===== config.mk =====
export PLATFORM = asap7
export DESIGN_NAME = im_loader_flat
export DESIGN_NICKNAME = d
export VERILOG_FILES = /design/src/rtl/im_loader_if.sv /design/src/rtl/im_loader.sv /design/src/flat_wrapper.sv
export SDC_FILE = /design/constraint.sdc
export NUM_CORES = 1
export LEC_CHECK = 0
export ABC_AREA = 1
export BUFFER_PORTS_ARGS = -buffer_cell BUFx2_ASAP7_75t_R
export CORE_MARGIN = 1
export CORE_UTILIZATION = 55
export CORNER = WC
export DETAILED_ROUTE_END_ITERATION = 8
export PLACE_DENSITY = 0.8
export RECOVER_POWER = 50
export SLEW_MARGIN = 20
export SYNTH_ARGS = -nofsm -noshare
export SYNTH_HDL_FRONTEND = slang
export SYNTH_SLANG_ARGS = --single-unit

===== constraint.sdc =====
# times in ps, capacitances in fF
create_clock -name clk -period 1128 [get_ports clk]
set_input_delay 282 -clock clk [delete_from_list [all_inputs] [get_ports clk]]
set_output_delay 282 -clock clk [all_outputs]
set_load 3 [all_outputs]

===== src/rtl/im_loader_if.sv =====
// rtl/im_loader_if.sv - byte stream in, instruction RAM write port out
interface im_loader_if #(
    parameter int AW = 11
);
    logic          byte_valid;
    logic [7:0]    byte_data;
    logic          byte_ready;
    logic          im_we;
    logic [AW-1:0] im_addr;
    logic [31:0]   im_din;

    modport master (
        output byte_valid, byte_data,
        input  byte_ready, im_we, im_addr, im_din
    );

    modport slave (
        input  byte_valid, byte_data,
        output byte_ready, im_we, im_addr, im_din
    );
endinterface


===== src/rtl/im_loader.sv =====
// rtl/im_loader.sv - byte-stream loader filling the instruction RAM with big-endian words
// Optional trailing XOR checksum byte: define IM_LOADER_CHECKSUM_EN.
module im_loader #(
    parameter int          DEPTH     = 2048,
    parameter int          AW        = 11,
    parameter logic [31:0] BASE_ADDR = 32'h0000_3000
) (
    input  logic        clk,
    input  logic        rst_n,
    input  logic        load_start,
    im_loader_if.slave  bus,
    output logic        cpu_hold,
    output logic        load_done,
    output logic        load_err,
    output logic [31:0] load_end_addr
);
    typedef enum logic [2:0] {
        S_IDLE,
        S_LEN_HI,
        S_LEN_LO,
        S_DATA,
        S_WRITE,
        S_DONE,
        S_ERR
`ifdef IM_LOADER_CHECKSUM_EN
        , S_CSUM
`endif
    } state_t;

`ifdef IM_LOADER_CHECKSUM_EN
    localparam state_t S_TAIL = S_CSUM;
`else
    localparam state_t S_TAIL = S_DONE;
`endif
    localparam logic [16:0] DEPTH_LIM = 17'(DEPTH);

    state_t      state, state_nxt;
    logic [7:0]  len_hi;
    logic [15:0] word_count;
    logic [15:0] word_idx;
    logic [1:0]  byte_cnt;
    logic [31:0] shift;
    logic        xfer;
    logic        start_ok;
    logic [15:0] len_in;
`ifdef IM_LOADER_CHECKSUM_EN
    logic [7:0]  csum;
`endif

    assign xfer     = bus.byte_valid && bus.byte_ready;
    assign start_ok = load_start && (state == S_IDLE || state == S_DONE || state == S_ERR);
    assign len_in   = {len_hi, bus.byte_data};

    always_ff @(posedge clk or negedge rst_n) begin
        if (!rst_n) begin
            state <= S_IDLE;
        end else begin
            state <= state_nxt;
        end
    end

    always_comb begin
        state_nxt = state;
        case (state)
            S_IDLE, S_DONE, S_ERR: begin
                if (load_start) state_nxt = S_LEN_HI;
            end
            S_LEN_HI: begin
                if (xfer) state_nxt = S_LEN_LO;
            end
            S_LEN_LO: begin
                if (xfer) begin
                    if (len_in == 16'd0)                     state_nxt = S_TAIL;
                    else if ({1'b0, len_in} > DEPTH_LIM)     state_nxt = S_ERR;
                    else                                     state_nxt = S_DATA;
                end
            end
            S_DATA: begin
                if (xfer && byte_cnt == 2'd3) state_nxt = S_WRITE;
            end
            S_WRITE: begin
                if (word_idx + 16'd1 < word_count) state_nxt = S_DATA;
                else                               state_nxt = S_TAIL;
            end
`ifdef IM_LOADER_CHECKSUM_EN
            S_CSUM: begin
                if (xfer) state_nxt = (csum == bus.byte_data) ? S_DONE : S_ERR;
            end
`endif
            default: state_nxt = S_IDLE;
        endcase
    end

    always_ff @(posedge clk or negedge rst_n) begin
        if (!rst_n) begin
            len_hi        <= 8'd0;
            word_count    <= 16'd0;
            word_idx      <= 16'd0;
            byte_cnt      <= 2'd0;
            shift         <= 32'd0;
            load_done     <= 1'b0;
            load_err      <= 1'b0;
            load_end_addr <= 32'd0;
`ifdef IM_LOADER_CHECKSUM_EN
            csum          <= 8'd0;
`endif
        end else begin
            if (start_ok) begin
                load_done  <= 1'b0;
                load_err   <= 1'b0;
                word_count <= 16'd0;
                word_idx   <= 16'd0;
                byte_cnt   <= 2'd0;
`ifdef IM_LOADER_CHECKSUM_EN
                csum       <= 8'd0;
`endif
            end
`ifdef IM_LOADER_CHECKSUM_EN
            if (xfer && state != S_CSUM) csum <= csum ^ bus.byte_data;
`endif
            case (state)
                S_LEN_HI: if (xfer) len_hi <= bus.byte_data;
                S_LEN_LO: if (xfer) word_count <= len_in;
                S_DATA: begin
                    if (xfer) begin
                        shift    <= {shift[23:0], bus.byte_data};
                        byte_cnt <= byte_cnt + 2'd1;
                    end
                end
                S_WRITE:  word_idx <= word_idx + 16'd1;
                default: ;
            endcase
            // On the count==0 path word_count still holds the 0 cleared at load_start.
            if (state_nxt == S_DONE && state != S_DONE) begin
                load_done     <= 1'b1;
                load_end_addr <= BASE_ADDR + {14'd0, word_count, 2'b00};
            end
            if (state_nxt == S_ERR && state != S_ERR) load_err <= 1'b1;
        end
    end

`ifdef IM_LOADER_CHECKSUM_EN
    assign bus.byte_ready = (state == S_LEN_HI) || (state == S_LEN_LO) ||
                            (state == S_DATA)   || (state == S_CSUM);
`else
    assign bus.byte_ready = (state == S_LEN_HI) || (state == S_LEN_LO) ||
                            (state == S_DATA);
`endif
    assign cpu_hold    = !(state == S_IDLE || state == S_DONE || state == S_ERR);
    assign bus.im_we   = (state == S_WRITE);
    assign bus.im_addr = word_idx[AW-1:0];
    assign bus.im_din  = shift;
endmodule


===== src/flat_wrapper.sv =====
// flat-port wrapper written by rule: the top's interface ports become plain ports
module im_loader_flat 
#(
    parameter int          DEPTH     = 2048,
    parameter int          AW        = 11,
    parameter logic [31:0] BASE_ADDR = 32'h0000_3000
)
  (clk, rst_n, load_start, cpu_hold, load_done, load_err, load_end_addr, bus_byte_valid, bus_byte_data, bus_byte_ready, bus_im_we, bus_im_addr, bus_im_din);
  im_loader_if #(.AW(AW)) bus_i ();
  input  logic clk;
  input  logic rst_n;
  input  logic load_start;
  output logic cpu_hold;
  output logic load_done;
  output logic load_err;
  output logic [31:0] load_end_addr;
  input wire logic [$bits(bus_i.byte_valid)-1:0] bus_byte_valid;
  input wire logic [$bits(bus_i.byte_data)-1:0] bus_byte_data;
  output wire logic [$bits(bus_i.byte_ready)-1:0] bus_byte_ready;
  output wire logic [$bits(bus_i.im_we)-1:0] bus_im_we;
  output wire logic [$bits(bus_i.im_addr)-1:0] bus_im_addr;
  output wire logic [$bits(bus_i.im_din)-1:0] bus_im_din;
  assign bus_i.byte_valid = bus_byte_valid;
  assign bus_i.byte_data = bus_byte_data;
  assign bus_byte_ready = bus_i.byte_ready;
  assign bus_im_we = bus_i.im_we;
  assign bus_im_addr = bus_i.im_addr;
  assign bus_im_din = bus_i.im_din;
  im_loader #(.DEPTH(DEPTH), .AW(AW), .BASE_ADDR(BASE_ADDR)) u_core (.clk(clk), .rst_n(rst_n), .load_start(load_start), .bus(bus_i), .cpu_hold(cpu_hold), .load_done(load_done), .load_err(load_err), .load_end_addr(load_end_addr));
endmodule

Word-level counts from Yosys, hierarchy flattened
Index checks and enable logic that the tools add are counted.
{"block": "word_totals", "ff_bits": 111, "out_inout_bits": 80, "in_bits": 12, "word_cells": 62}
{"block": "classes", "n_reduce_logical": 18, "n_eq_ne": 11, "n_lt_le_gt_ge": 2, "n_addsub": 3, "n_mux": 19}
{"op": "16-bit two-way mux", "count": 5}
{"op": "3-bit two-way mux", "count": 7}
{"op": "14-bit by 18-bit adder with 19-bit output (first input constant)", "count": 1}
{"op": "16-bit by 1-bit adder with 16-bit output (second input constant)", "count": 1}
{"op": "16-bit by 12-bit > comparator with 1-bit output (second input constant)", "count": 1}
{"op": "16-bit zero test", "count": 1}
{"op": "16-bit less-than comparator", "count": 1}
{"op": "3-bit == test (second input constant)", "count": 5}
{"op": "3-bit case mux with 5 select lines", "count": 1}
{"op": "3-bit by 2-bit == test with 1-bit output (second input constant)", "count": 2}
{"op": "2-bit two-way mux", "count": 3}
{"op": "3-bit != test (second input constant)", "count": 2}
{"op": "2-bit nonzero test", "count": 3}
{"op": "1-bit logical AND", "count": 5}
{"op": "1-bit logical OR", "count": 4}
{"op": "2-bit AND reduction", "count": 2}
{"op": "3-bit by 1-bit == test with 1-bit output (second input constant)", "count": 1}
{"op": "3-bit zero test", "count": 1}
{"op": "1-bit two-way mux", "count": 3}
{"op": "3-bit OR reduction", "count": 1}
{"op": "2-bit by 1-bit adder with 2-bit output (second input constant)", "count": 1}
{"op": "2-bit == test (second input constant)", "count": 1}
{"op": "1-bit zero test", "count": 1}

Logic depth before layout (Yosys ltp)
Gate-level depths: netlist of the first run.
{"block": "logic_depth", "ltp_word": 10, "mapped_depth": 17, "mapped_depth_nobuf": 16}

Least setup slack after synthesis of the first run
Ideal clock, no wire load.
{"block": "synth_path", "path_type": "input to register", "start": "input bus_byte_valid", "end": "register u_core.load_end_addr[11]", "n_path_buf": 2, "arrival_time_ps": 670.7, "required_time_ps": 1088.2, "slack_ps": 417.4, "stages": 11, "setup_ps": 39.8, "path_cell_list": "BUFx2 -> AND2x2 -> AND2x2 -> INVx1 -> OA211x2 -> NAND2x1 -> AOI21x1 -> NAND2x2 -> BUFx12f -> OAI21x1 -> OAI21x1"}
{"block": "synth_via", "elab_chain_cells": 6, "word_cells_on_any_way": 8, "classes_between": "1 x eq/ne; 4 x mux; 3 x reduce/logical"}
{"item": "start: declaration", "line_no": "flat_wrapper.sv:17", "rtl": "input wire logic [$bits(bus_i.byte_valid)-1:0] bus_byte_valid;"}
{"item": "1-bit logical AND *", "line_no": "im_loader.sv:50", "rtl": "assign xfer = bus.byte_valid && bus.byte_ready;"}
{"item": "1-bit logical AND", "line_no": "im_loader.sv:79", "rtl": "if (xfer && byte_cnt == 2'd3) state_nxt = S_WRITE;"}
{"item": "3-bit two-way mux", "line_no": "im_loader.sv:79"}
{"item": "3-bit case mux with 5 select lines *", "line_no": "im_loader.sv:64", "rtl": "case (state)"}
{"item": "3-bit == test *", "line_no": "im_loader.sv:134", "rtl": "if (state_nxt == S_DONE && state != S_DONE) begin"}
{"item": "1-bit logical AND *", "line_no": "im_loader.sv:134"}
{"item": "end signal: assignment", "line_no": "im_loader.sv:136", "rtl": "load_end_addr <= BASE_ADDR + {14'd0, word_count, 2'b00};"}
{"item": "end: declaration", "line_no": "im_loader.sv:15", "rtl": "output logic [31:0] load_end_addr"}
Every way passes the cells marked *; elsewhere a longest branch is shown, timed or not.
A chain may end at the register's enable or synchronous reset.

Worst setup path in the final report of the first run
{"block": "layout_path", "start": "input bus_byte_valid", "end": "register u_core.load_end_addr[4]"}
{"block": "layout_via", "elab_chain_cells": 6, "word_cells_on_any_way": 8, "classes_between": "1 x eq/ne; 4 x mux; 3 x reduce/logical"}
{"item": "1-bit logical AND *", "line_no": "im_loader.sv:50"}
{"item": "1-bit logical AND", "line_no": "im_loader.sv:79"}
{"item": "3-bit two-way mux", "line_no": "im_loader.sv:79"}
{"item": "3-bit case mux with 5 select lines *", "line_no": "im_loader.sv:64"}
{"item": "via u_core.state_nxt[2]", "line_no": "im_loader.sv:37", "rtl": "state_t state, state_nxt;"}
{"item": "3-bit == test *", "line_no": "im_loader.sv:134"}
{"item": "1-bit logical AND *", "line_no": "im_loader.sv:134"}
Mark *: on every way through the listed nets, which the timed path passes. The rest lies on a longest branch.

==> results.yml, run 1 <==
run_status:
  status: "complete, but fails checks"
  violations: "slew limit"
setup_path:
  slowest_stage: "INVx1"
  path_buf_inv: 2
  endpoint_kind: "register"
  reg2reg_slack_ps: 367
  r2r_end: "u_core.load_end_addr[4]"
  reg2regPathDepth: 16
  critPathTopFamily: "simple AND/OR/NAND/NOR gates"
  worstPathCellList: "BUFx2, AND2x2, AND2x2, INVx1, AO21x1, AND2x2, NAND2x2, NAND3x2, OAI21x1"
  crit_path_frequent_cell: "AND2x2"
  cp_slowest_stage_delay_ps: 105
  cp.required_ps: 1188
  critPathLaunchType: "input pin"
  crit_path_max_fanout: 36
  critPathKind: "in -> reg"
  reg2reg_from: "u_core.word_idx[0]"
  arrival_ps: 852
timing:
  setup_violations: 0
  timing.fmax_mhz: 1260
  timing.final.hold_violations: 0
  fin_skew_ps: 6.89
  period_share_pct: 70.2
  setup_tns_ps: 0
  hold_slack_ps: 79.1
  min_period_ps: 792
  relSlewSlack_pct: -3.94
  slew_viol_final: 49
  tightest_slew_ps: 333
  rsz0062_at_grt: "false"
yosys:
  ys_ff_latch: 96
  synth_commonest_cells: "INVx1, DFFASRHQNx1, OAI21x1, AO21x1, BUFx2"
  syn-cell-area_um2: 83.7
  ys_warn_count: 1
  ys_seq_area_share_pct: 43.5
  synthFlopType: "DFFASRHQNx1"
  avgSynthCellArea_um2: 0.135
  async_flop_share_pct: 100
  synth_most_common_cell: "INVx1"
  synthTopCellsByArea: "DFFASRHQNx1, OAI21x1, AO21x1"
  yosysTopAreaCell: "DFFASRHQNx1"
  synth_top_area_share_pct: 43.5
  syn-instance-count: 619
  synth_cell_type_count: 39
run:
  maxCapViolCount: 0
detailed_routing:
  wl_per_cell_um: 1.87
  num_vias: 5806
  viasPerCell: 6.80
  drc: 0
  wl_m4_um: 184
  m2_length_um: 537
  drt_wl_total_um: 1600
  m3_length_um: 824
  drt_iter0_markers: 187
  dr.pass1.iters: 3
  ant_nets: 0
placement:
  io_buffer_count: 76
  routabilityCongestion: 0.583
  dp_hpwl_um: 1230
floorplanning:
  fp.dieH_um: 14.3
  initial_core_util_pct: 56.2
  pin_count: 92
  die-area_um2: 205
  die_width_um: 14.3
  core-area_um2: 149
  num_rows: 45
layout:
  antenna_cells: 0
  area_growth_pct: 11.6
  fill_cells: 765
  layout-drive-gt1-share_pct: 20.3
  seq_area_um2: 36.4
  multiInputGateArea_um2: 36.6
  finish.net_count: 772
global_route:
  first_global_vias: 5425
  grt_pass1_wl_um: 2620
  overflow: 0
  gr-usage-all-layers_pct: 9.72
  grt_start_max_net_pins: 50
clock_tree:
  clockBufferDepth: 2
  root_buffer: "BUFx4"
  cts_resized: 0
  clock_latency_ps: 98
  htreeDepth: 3
  postCtsSetupBuffers: 0
  numCtsBuffers: 9
  cts_hold_buf: 0
  numClockSinks: 96
  tritoncts: "built"
  clkSlewWorstSetupHoldPaths_ps: 40
worst_hold_path:
  min_path_cells: 1
  min_path_type: "reg -> reg"
  hold_path_end: "u_core.load_end_addr[4]"
  hp-start: "u_core.word_count[2]"
power:
  total_power_mw: 0.356
  p_per_area_mw_per_mm2: 3810
  power_leakage_nw: 890
  irDropWorstVdd_mv: 1.42
[cell usage in the layout, fill, tap and decap left out, drive strengths merged, types with 12 or more instances in the layout]
cell       instances
AO21              58
NAND3             12
NAND2             38
DFFASRHQN         96
AOI21             19
AND3              49
TIEHI             96
NOR2              37
TIELO             15
INV              122
BUF               93
OAI21             63
XOR2              13
[worst max-delay path by stage]
stage | startpoint | end | slack [ps] | cells after the start
6_report | bus_byte_valid | u_core.load_end_addr[4] | 336 | 9
5_1_grt | bus_byte_valid | u_core.load_end_addr[14] | 328 | 9
4_1_cts | bus_byte_valid | u_core.load_end_addr[15] | 354 | 9
3_5_place_dp | bus_byte_valid | u_core.load_end_addr[13] | 248 | 9
3_3_place_gp | bus_byte_valid | u_core.load_end_addr[13] | 266 | 9
2_1_floorplan | bus_byte_valid | u_core.load_end_addr[11] | 417 | 11
[power breakdown]
| group | switching (mW) | internal (mW) | total (mW) |
|---|---|---|---|
| logic | 0.117 | 0.0702 | 0.188 |
| registers | 0.0190 | 0.106 | 0.125 |
| clock network | 0.0266 | 0.0163 | 0.0429 |
[worst register-to-register path, stage by stage (launching register included)]
cell         delay [ps]
DFFASRHQNx1         128
NOR2x2               58
NAND2x2              53
NOR2x2               33
NAND2x2              39
NOR2x1               38
INVx2                20
NAND3x1              23
NAND2x1              24
NOR2x1               20
NAND2x1              27
NOR2x1               33
NOR2x1               26
AOI21x1              43
NAND2x2              95
OAI21x1              48
OAI21x1              20
[sequential cells by signal, indices dropped and copies added, names as in the netlist]
| signal | flops |
|---|---|
| u_core.load_end_addr | 17 |
| u_core.len_hi | 8 |
| u_core.word_idx | 16 |
| u_core.byte_cnt | 2 |
| u_core.bus.im_din | 32 |
| u_core.state | 3 |
| u_core.word_count | 16 |
| u_core.load_done | 1 |
| u_core.load_err | 1 |
[logic make-up (layout without fill, tap and decap cells)]
logic type,after synthesis,after routing,synth area share [%]
buffers and inverters,179,215,12.6
other,2,111,0.105
AOI/OAI and AO/OA,163,163,20.8
adders and majority gates,2,2,0.314
xor gates and xnor gates,14,14,2.68
DFF,96,96,43.5
and+or+nand+nor,163,163,20.0
[metrics by stage]
stage / area, um^2 / worst slack (ps) / util [%] / cells
3_3_place_gp: 91.7 / 266 / 61.6 / 837
4_1_cts: 93.2 / 354 / 62.6 / 852
3_5_place_dp: 91.7 / 248 / 61.6 / 837
2_1_floorplan: 88.4 / 417 / - / 728
5_1_grt: 93.3 / 328 / 62.7 / 854
6_report: 93.3 / 336 / 62.7 / 854
[final cells by class]
type                    count  area share [%]
clock buffers              11            1.28
multi-input cells         342            39.2
flip-flops and latches     96            39.0
clock inverters             4           0.375
repair buffers             82            6.41
well taps                  90            2.81
inverters                 118            5.69
tie cells                 111            5.20
[per-layer routing]
layer | vias up | share of wire, % | GRT usage (%)
M7 | - | 0 | 0
M6 | 0 | 0 | 0
M5 | 0 | 3.3 | 3.23
M4 | 77 | 12 | 2.65
M3 | 443 | 52 | 19.9
M2 | 3164 | 34 | 21.8
M1 | 2122 | - | -
No activity file was read; power rests on OpenSTA's default activity.
==> run 2: changes to the inputs <==
--- a/config.mk
+++ b/config.mk
@@ -5,13 +5,13 @@
 export SDC_FILE = /design/constraint.sdc
 export NUM_CORES = 1
 export LEC_CHECK = 0
-export ABC_AREA = 1
+export ABC_AREA = 0
 export BUFFER_PORTS_ARGS = -buffer_cell BUFx2_ASAP7_75t_R
 export CORE_MARGIN = 1
-export CORE_UTILIZATION = 55
+export CORE_UTILIZATION = 53
 export CORNER = WC
 export DETAILED_ROUTE_END_ITERATION = 8
-export PLACE_DENSITY = 0.8
+export PLACE_DENSITY = 0.81
 export RECOVER_POWER = 50
 export SLEW_MARGIN = 20
 export SYNTH_ARGS = -nofsm -noshare
==> constraint.sdc (replaced) <==
# times in ps, capacitances in fF
create_clock -name clk -period 635 [get_ports clk]
set_input_delay 158.75 -clock clk [delete_from_list [all_inputs] [get_ports clk]]
set_output_delay 158.75 -clock clk [all_outputs]
set_load 3 [all_outputs]
==> run 2 against run 1 <==
Effect of this change:
- register-to-register slack worse by 390 ps
- utilization rose by 2.4 points
- first-iteration DRC count shrank 47%
- the flow finishes with violations (setup timing)
- wire length is 1.0% higher
- synthesized cell count down 3.4%
- synthesized area fell by 2.2%
- worst hold slack lost 15 ps
- die area increased by 1.3%
- non-clock buffer count is 70 higher
- setup slack got worse by 360 ps
- critical path depth rose by 1
- critical endpoint is now u_core.load_end_addr[16]
==> results.yml, run 2 <==
detailed_routing:
  drt_wl_total_um: 1620
  m3_length_um: 829
  drt_iter0_markers: 100
  ant_nets: 0
  wl_per_cell_um: 1.79
  drc: 0
  num_vias: 5958
  dr.pass1.iters: 4
  m2_length_um: 540
  wl_m4_um: 171
  viasPerCell: 6.62
timing:
  rsz0062_at_grt: "true"
  timing.final.hold_violations: 0
  fin_skew_ps: 6.97
  slew_viol_final: 0
  tightest_slew_ps: 229
  period_share_pct: 104
  setup_violations: 19
  hold_slack_ps: 64.3
  finalWorstSetupSlack_ps: -24.9
  min_period_ps: 660
  relSlewSlack_pct: 28.4
  timing.fmax_mhz: 1520
yosys:
  ys_ff_latch: 96
  synthTopCellsByArea: "DFFASRHQNx1, OA21x2, BUFx2"
  ys_warn_count: 1
  syn-instance-count: 598
  yosysTopAreaCell: "DFFASRHQNx1"
  synthFlopType: "DFFASRHQNx1"
  avgSynthCellArea_um2: 0.137
  syn-cell-area_um2: 81.8
  synth_cell_type_count: 39
  synth_top_area_share_pct: 44.5
  ys_seq_area_share_pct: 44.5
  async_flop_share_pct: 100
  synth_commonest_cells: "DFFASRHQNx1, INVx1, OA21x2, BUFx2, AO21x1"
  synth_most_common_cell: "DFFASRHQNx1"
run_status:
  violations: "setup timing"
  status: "complete, but fails checks"
floorplanning:
  die-area_um2: 208
  pin_count: 92
  initial_core_util_pct: 54.5
  num_rows: 45
  die_width_um: 14.4
  fp.dieH_um: 14.4
  core-area_um2: 150
run:
  maxCapViolCount: 0
global_route:
  grt_pass1_wl_um: 2650
  m3_usage_pct: 20.0
  m4_usage_pct: 2.15
  m2_usage_pct: 21.5
  grt_start_max_net_pins: 63
  first_global_vias: 5542
  gr-usage-all-layers_pct: 9.67
  overflow: 0
  grt_busiest_layer: "M2"
setup_path:
  crit_path_start: "u_core.word_idx[3]"
  arrival_ps: 729
  critPathLaunchType: "register"
  cp_slowest_stage_delay_ps: 99
  reg2reg_from: "u_core.word_idx[3]"
  crit_path_frequent_cell: "OR4x1"
  cp.required_ps: 704
  path_buf_inv: 1
  worstPathCellList: "OR4x1, OR4x1, OR4x2, AND3x2, OA211x2, OA222x2, AO32x2, BUFx3, OR3x1, OAI21x1"
  endpoint_kind: "register"
  critPathKind: "reg -> reg"
  slowest_stage: "DFFASRHQNx1"
  crit_path_max_fanout: 5
  critPathTopFamily: "simple AND/OR/NAND/NOR gates"
clock_tree:
  clockBufferDepth: 2
  clock_latency_ps: 97
  clkSlewWorstSetupHoldPaths_ps: 43
  root_buffer: "BUFx4"
  numClockSinks: 96
  numCtsBuffers: 9
  htreeDepth: 3
  tritoncts: "built"
  cts_hold_buf: 0
placement:
  dp_hpwl_um: 1230
  io_buffer_count: 76
  routabilityCongestion: 0.570
layout:
  final_common_cell: "BUFx2"
  largest_reg_flops: 32
  antenna_cells: 0
  mostFrequentLayoutCells: "BUFx2, DFFASRHQNx1, TIEHIx1"
  fill_cells: 757
  finish.net_count: 817
  area_growth_pct: 19.4
  layout-drive-gt1-share_pct: 35.7
power:
  power_leakage_nw: 1030
  irDropWorstVdd_mv: 1.91
  p_per_area_mw_per_mm2: 7370
  total_power_mw: 0.720
worst_hold_path:
  min_path_type: "in -> async"
==> run 2: cell families (layout without fill, tap and decap cells) <==
family	Yosys count	after routing	share of synthesized area, %
other	2	111	0.107
AOI/OAI and AO/OA	184	184	24.3
buffers and inverters	150	253	11.0
xor gates and xnor gates	16	16	3.15
DFF	96	96	44.5
and+or+nand+nor	150	150	17.0
==> run 2: report_power, final <==
group	switching [mW]	total, mW	internal, mW
logic	0.195	0.378	0.182
registers	0.0497	0.261	0.211
clock network	0.0493	0.0806	0.0313
total	0.294	0.720	0.425
==> run 2: stage by stage <==
stage               worst slack [ps]  cell area (um^2)  setup TNS [ps]  util, %  cells
floorplan                      -77.9              86.8           -1181        -    707
global placement               -31.5              94.5            -527     62.9    872
detailed placement             -41.9              94.5            -678     62.9    872
CTS                            -25.2              96.9            -375     64.5    892
global route                   -37.5              97.7            -602     65.0    900
finish                         -24.9              97.7            -352     65.0    900
==> run 2: path summary, 6_finish.rpt <==
path / end / slack (ps) / depth (start not counted)
worst max-delay path: u_core.load_end_addr[16] / -25 / 10
worst min-delay path: u_core.word_idx[13] / 64 / 1
worst min register to register: u_core.load_done / 83 / 1
worst max register to register: u_core.load_end_addr[16] / -25 / 10
min in group clk: u_core.load_done / 83 / 1
max in group asynchronous: u_core.load_end_addr[3] / 134 / 4
==> run 2: per-layer routing <==
| metal | share of wire (%) | up-vias |
|---|---|---|
| M7 | 0 | - |
| M2 | 33 | 3232 |
| M3 | 51 | 401 |
| M6 | 0 | 0 |
| M4 | 11 | 75 |
| M5 | 4.6 | 2 |
| M1 | - | 2248 |
==> run 2: cell type report <==
| class | count | area, um^2 | share of cell area (%) |
|---|---|---|---|
| tie | 111 | 4.86 | 4.97 |
| clock buffer | 12 | 1.27 | 1.30 |
| sequential | 96 | 36.4 | 37.3 |
| clock inverter | 4 | 0.656 | 0.672 |
| inverter | 85 | 3.72 | 3.81 |
| timing repair buffer | 152 | 11.8 | 12.1 |
| tap | 90 | 2.62 | 2.69 |
| multi-input combinational | 350 | 36.4 | 37.3 |
==> run 2: repair_timing <==
item | 4_1_cts | 5_1_grt
gates cloned | 1 | 0
endpoints found under the setup margin | 19 | 19
setup buffers | 3 | 4
resized for setup | 8 | 1
pin swaps | 2 | 2
==> run 3: changes to the inputs <==
--- a/config.mk
+++ b/config.mk
@@ -12,7 +12,7 @@
 export CORNER = WC
 export DETAILED_ROUTE_END_ITERATION = 8
 export PLACE_DENSITY = 0.81
-export RECOVER_POWER = 50
+export RECOVER_POWER = 100
 export SLEW_MARGIN = 20
 export SYNTH_ARGS = -nofsm -noshare
 export SYNTH_HDL_FRONTEND = slang
==> run 3 against run 2 <==
Effect of this change:
- the run still ends with setup timing unresolved
- critical path depth unchanged
- combinational power about the same
- die area is the same
- count of clock-buffer cells in the layout unchanged
- sequential power about the same
- maximum frequency barely moved
- via count fell by 0.12%
- critical endpoint unchanged
==> results.yml, run 3 (synthesis gave the netlist of run 2 again) <==
clock_tree:
  cts_hold_buf: 0
  clock_latency_ps: 97
  numCtsBuffers: 9
  tritoncts: "built"
  root_buffer: "BUFx4"
  numClockSinks: 96
  clkSlewWorstSetupHoldPaths_ps: 43
  clockBufferDepth: 2
  htreeDepth: 3
power:
  internal_power_mw: 0.423
  switchingPower_mw: 0.294
  power_frac_seq_pct: 36.4
  irDropWorstVdd_mv: 1.90
  p_clk_share_pct: 11.2
  power_leakage_nw: 1020
  total_power_mw: 0.718
  p_per_area_mw_per_mm2: 7370
  switching_share_pct: 40.9
  p_comb_share_pct: 52.4
layout:
  final_common_cell: "BUFx2"
  layout-drive-gt1-share_pct: 35.7
  seq_area_um2: 36.4
  antenna_cells: 0
  largest_reg_flops: 32
  finish.net_count: 817
  fill_cells: 760
  multiInputGateArea_um2: 36.4
  area_growth_pct: 19.1
  mostFrequentLayoutCells: "BUFx2, DFFASRHQNx1, TIEHIx1"
  postLayoutCoreUtil_pct: 64.9
  instances_no_fill: 900
placement:
  post-place-ws_ps: -41.9
  dp_hpwl_um: 1230
  place_inst: 872
  routabilityCongestion: 0.570
  io_buffer_count: 76
detailed_routing:
  dr.pass1.iters: 4
  num_vias: 5951
  drc: 0
  drt_wl_total_um: 1610
  viasPerCell: 6.61
  drt_iter0_markers: 91
  ant_nets: 0
  wl_per_cell_um: 1.79
setup_path:
  reg2regPathDepth: 10
  crit_path_start: "u_core.word_idx[3]"
  reg2reg_from: "u_core.word_idx[3]"
  critPathKind: "reg -> reg"
  arrival_ps: 729
  endpoint_kind: "register"
  endpoint: "u_core.load_end_addr[16]"
  critPathLaunchType: "register"
  cp.required_ps: 704
  r2r_end: "u_core.load_end_addr[16]"
  crit_path_max_fanout: 5
  reg2reg_slack_ps: -25
timing:
  hold_slack_ps: 64.3
  min_period_ps: 660
  tightest_slew_ps: 225
  timing.fmax_mhz: 1510
  finalWorstSetupSlack_ps: -25.3
  timing.final.hold_violations: 0
  setup_violations: 19
  rsz0062_at_grt: "true"
  slew_viol_final: 0
  relSlewSlack_pct: 29.7
  fin_skew_ps: 6.60
  period_share_pct: 104
floorplanning:
  die_width_um: 14.4
  fp.dieH_um: 14.4
  core-area_um2: 150
  initial_core_util_pct: 54.5
  pin_count: 92
  num_rows: 45
  die-area_um2: 208
run_status:
  violations: "setup timing"
  status: "complete, but fails checks"
global_route:
  grt_busiest_layer: "M2"
  overflow: 0
  gr-usage-all-layers_pct: 9.67
  m2_usage_pct: 21.5
  m3_usage_pct: 20.0
  grt_pass1_wl_um: 2650
  first_global_vias: 5542
  grt_start_max_net_pins: 63
  m4_usage_pct: 2.15
worst_hold_path:
  min_path_type: "in -> async"
run:
  maxCapViolCount: 0
## run 3: stage by stage
stage	cell area [um^2]	TNS [ps]
finish	97.4	-350
global route	97.4	-693
CTS	96.9	-375
detailed placement	94.5	-678
global placement	94.5	-527
floorplan	86.8	-1181
## run 3: critical path, cell delays in order (launching register included)
cell and delay [ps]:
DFFASRHQNx1 100, OR4x1 74, OR4x1 63, OR4x2 79, AND3x2 38, OA211x2 49
OA222x2 48, AO32x2 73, BUFx3 43, OR3x1 50, OAI21x1 14
## run 3: power groups by stage
stage | clock [mW] | combinational (mW) | sequential (mW)
6_report | 0.0804 | 0.376 | 0.261
3_5_place_dp | 0 | 0.372 | 0.266
2_1_floorplan | 0 | 0.294 | 0.258
5_1_grt | 0.0854 | 0.395 | 0.265
4_1_cts | 0.0813 | 0.376 | 0.261
3_3_place_gp | 0 | 0.368 | 0.264
## run 3: metal layers
| layer | routed length (um) | share of wire [%] |
|---|---|---|
| M7 | 0 | 0 |
| M4 | 173 | 11 |
| M3 | 828 | 51 |
| M2 | 537 | 33 |
| M5 | 74 | 4.6 |
| M6 | 0 | 0 |
## run 3: how the worst min path moves through the flow
stage,from,end,slack (ps),cells after the start
6_report,rst_n,u_core.word_idx[13],64,1
5_1_grt,rst_n,u_core.word_idx[13],61,1
4_1_cts,u_core.load_end_addr[4],u_core.load_end_addr[4],84,1
3_5_place_dp,u_core.load_end_addr[4],u_core.load_end_addr[4],85,1
3_3_place_gp,u_core.load_done,u_core.load_done,84,1
2_1_floorplan,u_core.load_done,u_core.load_done,79,1
## run 3: repair_timing
action / in CTS / in global routing
setup buffers: 3 / 4
gates cloned: 1 / 0
endpoints found under the hold margin: 0 / 0
setup endpoints to repair: 19 / 19
pin swaps: 2 / 2
gates resized for setup: 8 / 1
## run 3: area by class of cell
class,instances,share of cell area (%)
tap,90,2.69
tie,111,4.98
sequential,96,37.3
inverter,85,3.82
clock inverter,4,0.673
multi-input combinational,350,37.3
clock buffer,12,1.30
timing repair buffer,152,11.8
